File: src/rtl/arb_pkg.sv
// Shared definitions for the decoder-sharing round-robin arbiter.
// Holds the requester/index/counter widths, the FSM state type and a one-hot helper.
package arb_pkg;

  localparam int unsigned N_REQ  = 8;
  localparam int unsigned IDX_W  = 3;
  localparam int unsigned HOLD_W = 16;

  typedef enum logic [1:0] {
    ST_IDLE  = 2'd0,
    ST_GRANT = 2'd1,
    ST_GAP   = 2'd2
  } state_t;

  function automatic logic [N_REQ-1:0] onehot(input logic [IDX_W-1:0] idx);
    logic [N_REQ-1:0] v;
    v      = '0;
    v[idx] = 1'b1;
    return v;
  endfunction

endpackage

File: src/rtl/rr_pick.sv
// Combinational round-robin picker: first eligible index after ptr, wrapping.
// The index arithmetic is modulo 2**IDX_W, so ptr+N_REQ lands back on ptr itself.
module rr_pick
  import arb_pkg::*;
(
  input  logic [N_REQ-1:0] eligible,
  input  logic [IDX_W-1:0] ptr,
  output logic [IDX_W-1:0] win_idx,
  output logic             any
);

  logic [IDX_W-1:0] idx;

  always_comb begin
    win_idx = '0;
    any     = 1'b0;
    idx     = '0;
    for (int unsigned i = 1; i <= N_REQ; i++) begin
      idx = ptr + IDX_W'(i);
      if (!any && eligible[idx]) begin
        win_idx = idx;
        any     = 1'b1;
      end
    end
  end

endmodule

File: src/rtl/dec_grant_arbiter.sv
// Round-robin owner of a shared 3-to-8 decoder with hold timeout, lockout and
// a one-cycle break-before-make gap on every ownership change.
module dec_grant_arbiter
  import arb_pkg::*;
#(
  parameter int unsigned MAX_HOLD = 255
)(
  input  logic             clk,
  input  logic             rst,
  input  logic [N_REQ-1:0] req,
  output logic [IDX_W-1:0] sel_i,
  output logic             sel_en,
  output logic [N_REQ-1:0] gnt,
  output logic             busy,
  output logic             timeout
);

  localparam logic [HOLD_W-1:0] HOLD_LAST = HOLD_W'(MAX_HOLD - 1);

  state_t            state_q, state_nxt;
  logic [IDX_W-1:0]  ptr_q, ptr_nxt;
  logic [N_REQ-1:0]  lock_q, lock_nxt;
  logic [HOLD_W-1:0] hold_q, hold_nxt;
  logic [IDX_W-1:0]  sel_i_nxt;
  logic              sel_en_nxt, busy_nxt, timeout_nxt;
  logic [N_REQ-1:0]  gnt_nxt;

  logic [N_REQ-1:0]  eligible;
  logic [IDX_W-1:0]  win_idx;
  logic              win_any;

  assign eligible = req & ~lock_q;

  rr_pick u_pick (
    .eligible (eligible),
    .ptr      (ptr_q),
    .win_idx  (win_idx),
    .any      (win_any)
  );

  always_comb begin
    state_nxt   = state_q;
    ptr_nxt     = ptr_q;
    hold_nxt    = hold_q;
    sel_i_nxt   = sel_i;
    sel_en_nxt  = 1'b0;
    gnt_nxt     = '0;
    busy_nxt    = 1'b0;
    timeout_nxt = 1'b0;
    // Locks only clear on a low request, so clearing and setting never collide.
    lock_nxt    = lock_q & req;

    unique case (state_q)
      ST_IDLE, ST_GAP: begin
        if (win_any) begin
          state_nxt  = ST_GRANT;
          sel_i_nxt  = win_idx;
          ptr_nxt    = win_idx;
          hold_nxt   = '0;
          sel_en_nxt = 1'b1;
          gnt_nxt    = onehot(win_idx);
          busy_nxt   = 1'b1;
        end else begin
          state_nxt = ST_IDLE;
        end
      end
      ST_GRANT: begin
        hold_nxt = hold_q + HOLD_W'(1);
        busy_nxt = 1'b1;
        if (!req[sel_i]) begin
          state_nxt = ST_GAP;
        end else if (hold_q == HOLD_LAST) begin
          state_nxt   = ST_GAP;
          timeout_nxt = 1'b1;
          lock_nxt    = (lock_q & req) | onehot(sel_i);
        end else begin
          sel_en_nxt = 1'b1;
          gnt_nxt    = onehot(sel_i);
        end
      end
      default: state_nxt = ST_IDLE;
    endcase
  end

  always_ff @(posedge clk) begin
    if (rst) begin
      state_q <= ST_IDLE;
      ptr_q   <= IDX_W'(N_REQ - 1);
      lock_q  <= '0;
      hold_q  <= '0;
      sel_i   <= '0;
      sel_en  <= 1'b0;
      gnt     <= '0;
      busy    <= 1'b0;
      timeout <= 1'b0;
    end else begin
      state_q <= state_nxt;
      ptr_q   <= ptr_nxt;
      lock_q  <= lock_nxt;
      hold_q  <= hold_nxt;
      sel_i   <= sel_i_nxt;
      sel_en  <= sel_en_nxt;
      gnt     <= gnt_nxt;
      busy    <= busy_nxt;
      timeout <= timeout_nxt;
    end
  end

endmodule
File: config.mk
export PLATFORM = ihp-sg13g2
export DESIGN_NAME = dec_grant_arbiter
export DESIGN_NICKNAME = d
export VERILOG_FILES = /design/src/rtl/arb_pkg.sv /design/src/rtl/rr_pick.sv /design/src/rtl/dec_grant_arbiter.sv
export SDC_FILE = /design/constraint.sdc
export NUM_CORES = 1
export LEC_CHECK = 0
export BUFFER_PORTS_ARGS = -buffer_cell sg13g2_buf_2
export CAP_MARGIN = 20
export CORE_MARGIN = 22
export CORE_UTILIZATION = 44
export DETAILED_ROUTE_END_ITERATION = 10
export GPL_TIMING_DRIVEN = 0
export SLEW_MARGIN = 5
export SYNTH_ARGS = -nofsm -noshare
export SYNTH_HDL_FRONTEND = slang
export SYNTH_SLANG_ARGS = --single-unit
File: constraint.sdc
create_clock -name clk -period 2.2 [get_ports clk]
set_clock_uncertainty 0.1 [all_clocks]
set_input_delay 0.22 -clock clk [delete_from_list [all_inputs] [get_ports clk]]
set_output_delay 0.22 -clock clk [all_outputs]
set_load 0.1 [all_outputs]
==> results of run 1 <==
-- registers in the layout, indices dropped and copies added (netlist names) --
register	flops
gnt	8
sel_en	1
state_q	2
busy	1
timeout	1
sel_i	3
lock_q	8
hold_q	16
ptr_q	3
-- power breakdown --
part / switching [mW] / internal, mW
Clock: 0.182 / 0.157
Sequential: 0.0289 / 1.20
Combinational: 1.12 / 0.847
-- per-layer routing --
layer	global-route usage (%)	wire length (microns)	vias up
Metal1	-	-	1534
Metal2	15.0	5640	1349
Metal3	11.1	5850	73
Metal4	0	439	0
Metal5	0	0	-
-- synthesized netlist by cell type (all sizes together) --
cell | number | share of area, %
a22oi | 8 | 1.5
nand3 | 21 | 3.2
and4 | 1 | 0.25
and3 | 3 | 0.65
nor2 | 29 | 3.8
or2 | 4 | 0.62
mux4 | 17 | 11
or4 | 1 | 0.25
nand2 | 31 | 4.0
a21oi | 35 | 5.5
nand3b | 10 | 2.2
mux2 | 10 | 3.1
nor2b | 13 | 2.3
and2 | 9 | 1.4
a21o | 10 | 2.2
xnor2 | 3 | 0.74
a221oi | 7 | 1.7
o21ai | 33 | 5.1
tiehi | 1 | 0.12
nor3 | 13 | 2.3
nor4 | 4 | 1.1
nand2b | 13 | 2.1
inv | 14 | 2.0
nand4 | 4 | 0.74
dfrbpq | 43 | 36
buf | 31 | 6.1
xor2 | 1 | 0.25
-- worst max-delay path, stage by stage, from the launching register on --
cell and delay [ns]:
dfrbpq_1 0.19, buf_8 0.08, buf_4 0.10, inv_4 0.07, buf_4 0.12, buf_4 0.14, mux4_1 0.25, mux2_1 0.13
a21o_1 0.13, a221oi_1 0.15, a21o_1 0.14, nand2b_2 0.06, nand3b_1 0.13, buf_1 0.09, o21ai_1 0.07
-- stage by stage --
| step | worst slack [ns] | power [mW] | hold slack, ns | setup TNS [ns] |
|---|---|---|---|---|
| 2_1_floorplan | 0.464 | 2.76 | 0.177 | 0 |
| 3_3_place_gp | 0.290 | 3.08 | 0.196 | 0 |
| 3_5_place_dp | -0.249 | 3.15 | 0.198 | -2.64 |
| 4_1_cts | 0.0209 | 3.50 | 0.0663 | 0 |
| 5_1_grt | 0.0170 | 3.71 | 0.0605 | 0 |
| 6_report | 0.119 | 3.54 | 0.0736 | 0 |
-- worst paths after layout --
| check | from | endpoint | slack [ns] |
|---|---|---|---|
| worst max register to register | ptr_q[0] | gnt[6] | 0.12 |
| worst min register to register | lock_q[6] | lock_q[6] | 0.21 |
| worst min-delay path | req[5] | lock_q[5] | 0.07 |
| worst max-delay path | ptr_q[0] | gnt[6] | 0.12 |
-- cells by family (layout without fill, tap and decap cells) --
family / after synthesis / after routing / synth area share, %
AND/OR/NAND/NOR: 156 / 156 / 24.8
multiplexers: 27 / 27 / 14.1
XOR/XNOR: 4 / 4 / 0.987
flip-flops: 43 / 43 / 35.8
other: 1 / 43 / 0.123
buffers and inverters: 45 / 104 / 8.12
AO/OA/AOI/OAI: 93 / 93 / 16.0
-- timing repair --
item                       4_1_cts  5_1_grt
resized for setup                4        3
pin swaps                        1        2
setup buffers                    1        2
setup endpoints to repair       28       17
-- final cells by class --
cell class | count | area [sq um] | area share [%]
Sequential cell | 43 | 2110 | 31.3
Timing Repair Buffer | 45 | 388 | 5.77
Multi-Input combinational cell | 280 | 3290 | 48.9
Tie cell | 43 | 312 | 4.64
Clock buffer | 9 | 131 | 1.94
Inverter | 14 | 116 | 1.73
Buffer | 31 | 361 | 5.36
Clock inverter | 5 | 27.2 | 0.404
-- placed cells by master, fill, tap and decap left out, drive strengths merged, types with 3 or more instances in the layout --
cell type and n:
and3 3, nor4 4, nor2 29, or2 4
a22oi 8, nand3b 10, inv 19, and2 9
nand4 4, mux2 10, nor2b 13, o21ai 33
xnor2 3, nor3 13, a21oi 35, tiehi 43
a21o 10, nand2b 13, mux4 17, buf 85
nand3 21, a221oi 7, nand2 31, dfrbpq 43
==> results.sh, run 1 <==
export IMPL_wire_per_inst_microns=25.4
export IMPL_port_buffer_count=22
export IMPL_die_h_microns=160
export IMPL_critPathKind="flip-flop to flip-flop"
export IMPL_grt_pass1_vias=3061
export IMPL_hold_viol_final=0
export IMPL_drv_fanout=0
export IMPL_taps=0
export IMPL_grt_use_total_pct=6.41
export IMPL_cts_tree="built"
export IMPL_antenna_cells=0
export IMPL_drive_gt1_share_pct=16.4
export IMPL_initial_core_util_pct=45.0
export IMPL_worstPathMaxFanout=8
export IMPL_nFillCells=785
export IMPL_finalInstanceArea_sq_um=6730
export IMPL_worst_pin_slew_ns=0.287
export IMPL_synth_cells=369
export IMPL_dpl_hpwl_mm=9.44
export IMPL_rows=30
export IMPL_die_w_microns=160
export IMPL_place_gp_congestion=0.499
export IMPL_hold_path_class="input pin to flip-flop"
export IMPL_synth_seq_area_share_pct=35.8
export IMPL_drv_slew=0
export IMPL_nets=477
export IMPL_io_pins=24
export IMPL_fin_cells=470
export IMPL_fmax_mhz=481
export IMPL_grt_pass1_wl_mm=18.9
export IMPL_rsz0062_at_grt="no"
export IMPL_dr_pass1_iters=4
export IMPL_drv_cap=0
export IMPL_die_area_sq_um=25500
export IMPL_antenna_found_initial=0
export IMPL_route_detailed_drc=0
export IMPL_vias=2956
export IMPL_ys_types=42
export IMPL_hold_buffers=0
export IMPL_fin_util_pct=51.5
export IMPL_dp_cells=453
export IMPL_grt_max_degree=9
export IMPL_worst_skew_pair_late_latency_ns=0.23
export IMPL_clockRootBuffer="buf_4"
export IMPL_syn2layout_area_growth_pct=14.5
export IMPL_ys_ff_latch=43
export IMPL_powerDensity_nw_per_um2=525
export IMPL_place_area_sq_um=6530
export IMPL_cts_buffer_depth=2
export IMPL_cts_max_level=3
export IMPL_arrival_ns=2.09
export IMPL_reg2reg_depth=14
export IMPL_ant_nets=0
export IMPL_outcome="finished, final reports clean"
export IMPL_power_leakage_nw=423
export IMPL_coreArea_sq_um=13100
export IMPL_path_clk_slew_ns=0.05
export IMPL_grt_overflow=0
export IMPL_setup_viol=0
export IMPL_endpoint_kind="flip-flop"
export IMPL_routed_wl_mm=11.9
export IMPL_postSynthAreaPerCell_sq_um=15.9
export IMPL_finalCritPeriodShare_pct=94.6
export IMPL_drtIter0Drc=165
export IMPL_period_needed_ns=2.08
export IMPL_start_kind="flip-flop"
export IMPL_ys_warnings_count=1
export IMPL_cts_buffers=9
export IMPL_clock_sinks=43
export IMPL_drt_vias_per_instance=6.29
export IMPL_worstPathRequired_ns=2.21
export IMPL_holdPathStages=3
export IMPL_relSlewSlack_pct=88.6
export IMPL_synth_area_sq_um=5880
export IMPL_peakVddDrop_mv=5.55
No activity file was read; power rests on OpenSTA's default activity.
==> run 2: changes to the inputs <==
--- a/config.mk
+++ b/config.mk
@@ -11,6 +11,7 @@
 export CORE_UTILIZATION = 44
 export DETAILED_ROUTE_END_ITERATION = 10
 export GPL_TIMING_DRIVEN = 0
+export RECOVER_POWER = 100
 export SLEW_MARGIN = 5
 export SYNTH_ARGS = -nofsm -noshare
 export SYNTH_HDL_FRONTEND = slang
==> results.sh, run 2 (synthesis gave the netlist of run 1 again) <==
export IMPL_layout_commonest_cell="buf_1"
export IMPL_power_leakage_nw=424
export IMPL_die_h_microns=160
export IMPL_powerDensity_nw_per_um2=525
export IMPL_hold_buffers=0
export IMPL_reg2reg_depth=12
export IMPL_worstPathCellList="buf_16 -> buf_2 -> inv_16 -> mux4_1 -> or2_1 -> nor3_2 -> buf_1 -> a22oi_1 -> a221oi_1 -> and2_1 -> a22oi_1 -> nor2_2"
export IMPL_syn2layout_area_growth_pct=13.5
export IMPL_top_layer="Metal5"
export IMPL_worstPathMaxFanout=8
export IMPL_finalInstanceArea_sq_um=6670
export IMPL_power_mw=3.50
export IMPL_layout_common_cells="buf_1 (47), dfrbpq_1 (43), tiehi (43)"
export IMPL_start_kind="flip-flop"
export IMPL_holdPathStages=3
export IMPL_die_w_microns=160
export IMPL_route_detailed_drc=0
export IMPL_ant_nets=0
export IMPL_setup_viol=0
export IMPL_finalCritPeriodShare_pct=95.3
export IMPL_antenna_cells=0
export IMPL_layout_setup_ws_ns=0.104
export IMPL_peakVddDrop_mv=5.52
export IMPL_grt_pass1_wl_mm=18.9
export IMPL_critPathKind="flip-flop to flip-flop"
export IMPL_drv_fanout=0
export IMPL_drv_slew=0
export IMPL_io_pins=24
export IMPL_drv_cap=0
export IMPL_min_delay_start="req[5]"
export IMPL_whs_endpoint="lock_q[5]"
export IMPL_switching_share_pct=37.9
export IMPL_cts_max_level=3
export IMPL_clockRootBuffer="buf_4"
export IMPL_reg2reg_slack_ns=0.10
export IMPL_dp_cells=453
export IMPL_p_comb_share_pct=55.4
export IMPL_cpPeakStageDelay_ns=0.24
export IMPL_drtIter0Drc=181
export IMPL_cts_buffer_depth=2
export IMPL_hold_path_class="input pin to flip-flop"
export IMPL_top_register="hold_q"
export IMPL_outcome="finished, final reports clean"
export IMPL_fin_cells=470
export IMPL_timing_rr_start="ptr_q[1]"
export IMPL_antenna_found_initial=0
export IMPL_grt_max_degree=9
export IMPL_largest_register_ffs=16
export IMPL_taps=0
export IMPL_drt_vias_per_instance=6.31
export IMPL_initial_core_util_pct=45.0
export IMPL_dpl_worst_slack_ns=-0.249
export IMPL_hold_viol_final=0
export IMPL_cpMaxStageDelayCell="a221oi_1"
export IMPL_path_clk_slew_ns=0.05
export IMPL_seqPwrFrac_pct=35.0
export IMPL_drive_gt1_share_pct=12.1
export IMPL_worstPathRequired_ns=2.21
export IMPL_cts_tree="built"
export IMPL_relSlewSlack_pct=82.7
export IMPL_endpoint_kind="flip-flop"
export IMPL_r2r_end="gnt[5]"
export IMPL_rows=30
export IMPL_worst_pin_slew_ns=0.435
export IMPL_fmax_mhz=477
export IMPL_dr_pass1_iters=4
export IMPL_nFillCells=793
export IMPL_arrival_ns=2.11
export IMPL_reg_largest_list="hold_q (16), gnt (8), lock_q (8)"
export IMPL_rsz0062_at_grt="no"
export IMPL_p_switching_mw=1.33
export IMPL_internal_power_mw=2.17
export IMPL_place_area_sq_um=6530
export IMPL_p_clk_share_pct=9.7
export IMPL_grt_pass1_vias=3061
export IMPL_coreArea_sq_um=13100
export IMPL_routed_wl_mm=12.0
export IMPL_place_gp_congestion=0.499
export IMPL_tns_ns=0
export IMPL_crit_top_cell="a22oi_1"
export IMPL_nets=477
export IMPL_metal3WireLength_mm=5.88
export IMPL_grt_use_total_pct=6.41
export IMPL_route_metal4_wl_microns=337
export IMPL_die_area_sq_um=25500
export IMPL_clock_sinks=43
export IMPL_cts_buffers=9
export IMPL_port_buffer_count=22
export IMPL_period_needed_ns=2.10
export IMPL_vias=2964
export IMPL_dpl_hpwl_mm=9.44
export IMPL_grt_overflow=0
export IMPL_worst_skew_pair_late_latency_ns=0.23
export IMPL_metal2Wirelength_mm=5.74
export IMPL_wire_per_inst_microns=25.5
-- run 2: cell types whose count changed in the layout (fill, tap and decap cells not counted) --
cell and change:
buf_1 +17, buf_2 -16, nand2_1 +2, nand2_2 -2
buf_8 -1, nor3_1 +1, nor3_2 -1
-- run 2: repair_timing --
action,4_1_cts,5_1_grt
setup endpoints to repair,28,17
setup buffers,1,2
resized for setup,4,3
pin swaps,1,2
-- run 2: how the worst max path moves through the flow --
| stage | startpoint | to | slack, ns | cells after the start |
|---|---|---|---|---|
| 2_1_floorplan | sel_i[1] | gnt[0] | 0.46 | 9 |
| 3_3_place_gp | req[6] | gnt[5] | 0.29 | 11 |
| 3_5_place_dp | ptr_q[0] | hold_q[4] | -0.25 | 14 |
| 4_1_cts | ptr_q[0] | gnt[4] | 0.02 | 13 |
| 5_1_grt | ptr_q[1] | gnt[2] | 0.005 | 11 |
| 6_report | ptr_q[1] | gnt[5] | 0.10 | 12 |
-- run 2: per-stage QoR --
step | hold WS, ns | util (%)
after CTS | 0.0663 | 51.3
after detailed placement | 0.198 | 50.0
final | 0.0780 | 51.1
after global routing | 0.0605 | 51.1
after global placement | 0.196 | 48.9
after floorplan | 0.177 | -
-- run 2: cell type report --
| type | count | area (sq um) | share of cell area, % |
|---|---|---|---|
| Sequential cell | 43 | 2110 | 31.6 |
| Inverter | 14 | 116 | 1.74 |
| Multi-Input combinational cell | 280 | 3270 | 49.1 |
| Buffer | 31 | 341 | 5.11 |
| Clock inverter | 5 | 27.2 | 0.408 |
| Tie cell | 43 | 312 | 4.68 |
| Clock buffer | 9 | 131 | 1.96 |
| Timing Repair Buffer | 45 | 363 | 5.44 |
-- run 2: power groups by stage --
stage               combinational (mW)  sequential (mW)  clock (mW)
floorplan                         1.29             1.47           0
global placement                  1.84             1.24           0
detailed placement                1.91             1.24           0
CTS                               1.92             1.23       0.350
global route                      2.07             1.23       0.380
finish                            1.94             1.23       0.339
-- run 2: worst max-delay path, delay by kind of cell (launching register included) --
family,cells,cell delay [ns]
buf+inv,4,0.51
simple gates,4,0.48
compound gates,3,0.46
mux,1,0.23
flops,1,0.22
-- run 2: metal layers --
layer   global-route usage [%]  vias up
Metal5                       0        -
Metal4                       0        4
Metal3                    11.1       74
Metal2                    15.0     1352
Metal1                       -     1534
==> run 3: changes to the inputs <==
--- a/config.mk
+++ b/config.mk
@@ -10,7 +10,7 @@
 export CORE_MARGIN = 22
 export CORE_UTILIZATION = 44
 export DETAILED_ROUTE_END_ITERATION = 10
-export GPL_TIMING_DRIVEN = 0
+export GPL_TIMING_DRIVEN = 1
 export RECOVER_POWER = 100
 export SLEW_MARGIN = 5
 export SYNTH_ARGS = -nofsm -noshare
==> results.sh, run 3 (synthesis gave the netlist of run 1 again) <==
export IMPL_drv_fanout=0
export IMPL_taps=0
export IMPL_port_buffer_count=23
export IMPL_cts_max_level=3
export IMPL_finalCritPeriodShare_pct=91.8
export IMPL_hold_buffers=0
export IMPL_die_area_sq_um=25500
export IMPL_endpoint_kind="flip-flop"
export IMPL_die_h_microns=160
export IMPL_min_delay_start="rst"
export IMPL_arrival_ns=2.01
export IMPL_initial_core_util_pct=45.0
export IMPL_fmax_mhz=495
export IMPL_tns_ns=0
export IMPL_setup_viol=0
export IMPL_drv_slew=0
export IMPL_outcome="finished, final reports clean"
export IMPL_critPathKind="flip-flop to flip-flop"
export IMPL_timing_rr_start="lock_q[6]"
export IMPL_worstPathRequired_ns=2.20
export IMPL_drtIter0Drc=215
export IMPL_dpl_hpwl_mm=8.84
export IMPL_largest_register_ffs=16
export IMPL_drt_vias_per_instance=6.42
export IMPL_die_w_microns=160
export IMPL_cts_setup_buffers=0
export IMPL_powerDensity_nw_per_um2=527
export IMPL_route_detailed_drc=0
export IMPL_finalInstanceArea_sq_um=6370
export IMPL_top_register="hold_q"
export IMPL_rsz0062_at_grt="no"
export IMPL_clock_sinks=43
export IMPL_reg2reg_slack_ns=0.18
export IMPL_antenna_cells=0
export IMPL_grt_overflow=0
export IMPL_rows=30
export IMPL_syn2layout_area_growth_pct=8.30
export IMPL_layout_common_cells="tiehi (43), buf_1 (43), dfrbpq_1 (42)"
export IMPL_grt_max_degree=9
export IMPL_whs_endpoint="hold_q[8]"
export IMPL_wire_per_inst_microns=24.8
export IMPL_cts_resized=0
export IMPL_drive_gt1_share_pct=9.13
export IMPL_cts_tree="built"
export IMPL_path_clk_slew_ns=0.05
export IMPL_drv_cap=0
export IMPL_routed_wl_mm=11.1
export IMPL_hold_path_class="input pin to flip-flop"
export IMPL_io_pins=24
export IMPL_layout_area_seq_sq_um=2110
export IMPL_worst_skew_pair_late_latency_ns=0.23
export IMPL_hold_viol_final=0
export IMPL_grt_pass1_vias=2951
export IMPL_period_needed_ns=2.02
export IMPL_peakVddDrop_mv=6.15
export IMPL_place_gp_congestion=0.498
export IMPL_nFillCells=801
export IMPL_clockRootBuffer="buf_4"
export IMPL_place_area_sq_um=6270
export IMPL_antenna_found_initial=0
export IMPL_start_kind="flip-flop"
export IMPL_cts_buffer_depth=2
export IMPL_vias=2884
export IMPL_cts_buffers=9
export IMPL_grt_use_total_pct=6.12
export IMPL_r2r_end="gnt[4]"
export IMPL_fin_cells=449
export IMPL_worst_pin_slew_ns=0.435
export IMPL_grt_pass1_wl_mm=18.2
export IMPL_worstPathMaxFanout=6
export IMPL_holdPathStages=2
export IMPL_reg2reg_depth=10
export IMPL_ant_nets=0
export IMPL_multiInputGateArea_sq_um=3280
export IMPL_reg_largest_list="hold_q (16), gnt (8), lock_q (8)"
export IMPL_dr_pass1_iters=5
export IMPL_relSlewSlack_pct=82.7
export IMPL_power_leakage_nw=438
export IMPL_coreArea_sq_um=13100
export IMPL_nets=456
export IMPL_dp_cells=435
-- run 3: cell count changes in the layout (fill, tap and decap cells not counted), sizes merged --
cell	before	now
buf	85	64
-- run 3: worst max-delay path: stages (launching register included) --
cell and delay [ns]:
dfrbpq_1 0.19, nor2b_1 0.22, buf_1 0.20, mux4_1 0.24, mux2_2 0.17, nor4_2 0.06, nor3_1 0.18, a21o_1 0.20
nand2b_2 0.07, nand3b_1 0.14, o21ai_1 0.12
-- run 3: final cells by class --
class	count	area share [%]
clock inverter	5	0.427
tie	43	4.90
clock buffer	9	2.05
multi-input combinational	280	51.5
sequential	43	33.1
inverter	14	1.37
timing repair buffer	55	6.61
-- run 3: worst max path at each step --
stage          startpoint     end  cells after the start
4_1_cts          ptr_q[1]  gnt[5]                     11
5_1_grt         lock_q[6]  gnt[6]                     10
3_5_place_dp     ptr_q[1]  gnt[5]                     11
3_3_place_gp       req[6]  gnt[6]                     11
6_report        lock_q[6]  gnt[4]                     10
2_1_floorplan    sel_i[1]  gnt[0]                      9
-- run 3: metrics by stage --
step | total power, mW | util (%) | setup slack (ns) | hold slack [ns]
6_report | 3.36 | 48.8 | 0.181 | 0.0439
5_1_grt | 3.55 | 48.8 | 0.0294 | 0.0229
4_1_cts | 3.40 | 49.2 | 0.0404 | 0.0294
3_5_place_dp | 3.05 | 48.0 | 0.0650 | 0.205
3_3_place_gp | 3.03 | 48.0 | 0.116 | 0.197
2_1_floorplan | 2.76 | - | 0.464 | 0.177
-- run 3: layer usage --
| layer | global-route usage, % | routed length, microns | vias to the layer above |
|---|---|---|---|
| Metal1 | - | - | 1484 |
| Metal2 | 14.1 | 5130 | 1335 |
| Metal3 | 10.8 | 5630 | 65 |
| Metal4 | 0 | 381 | 0 |
| Metal5 | 0 | 0 | - |
-- run 3: power by group --
group          internal, mW  switching, mW  total [mW]
clock network         0.157          0.186       0.344
logic                 0.720           1.02        1.74
registers              1.20         0.0712        1.27
total                  2.08           1.28        3.36
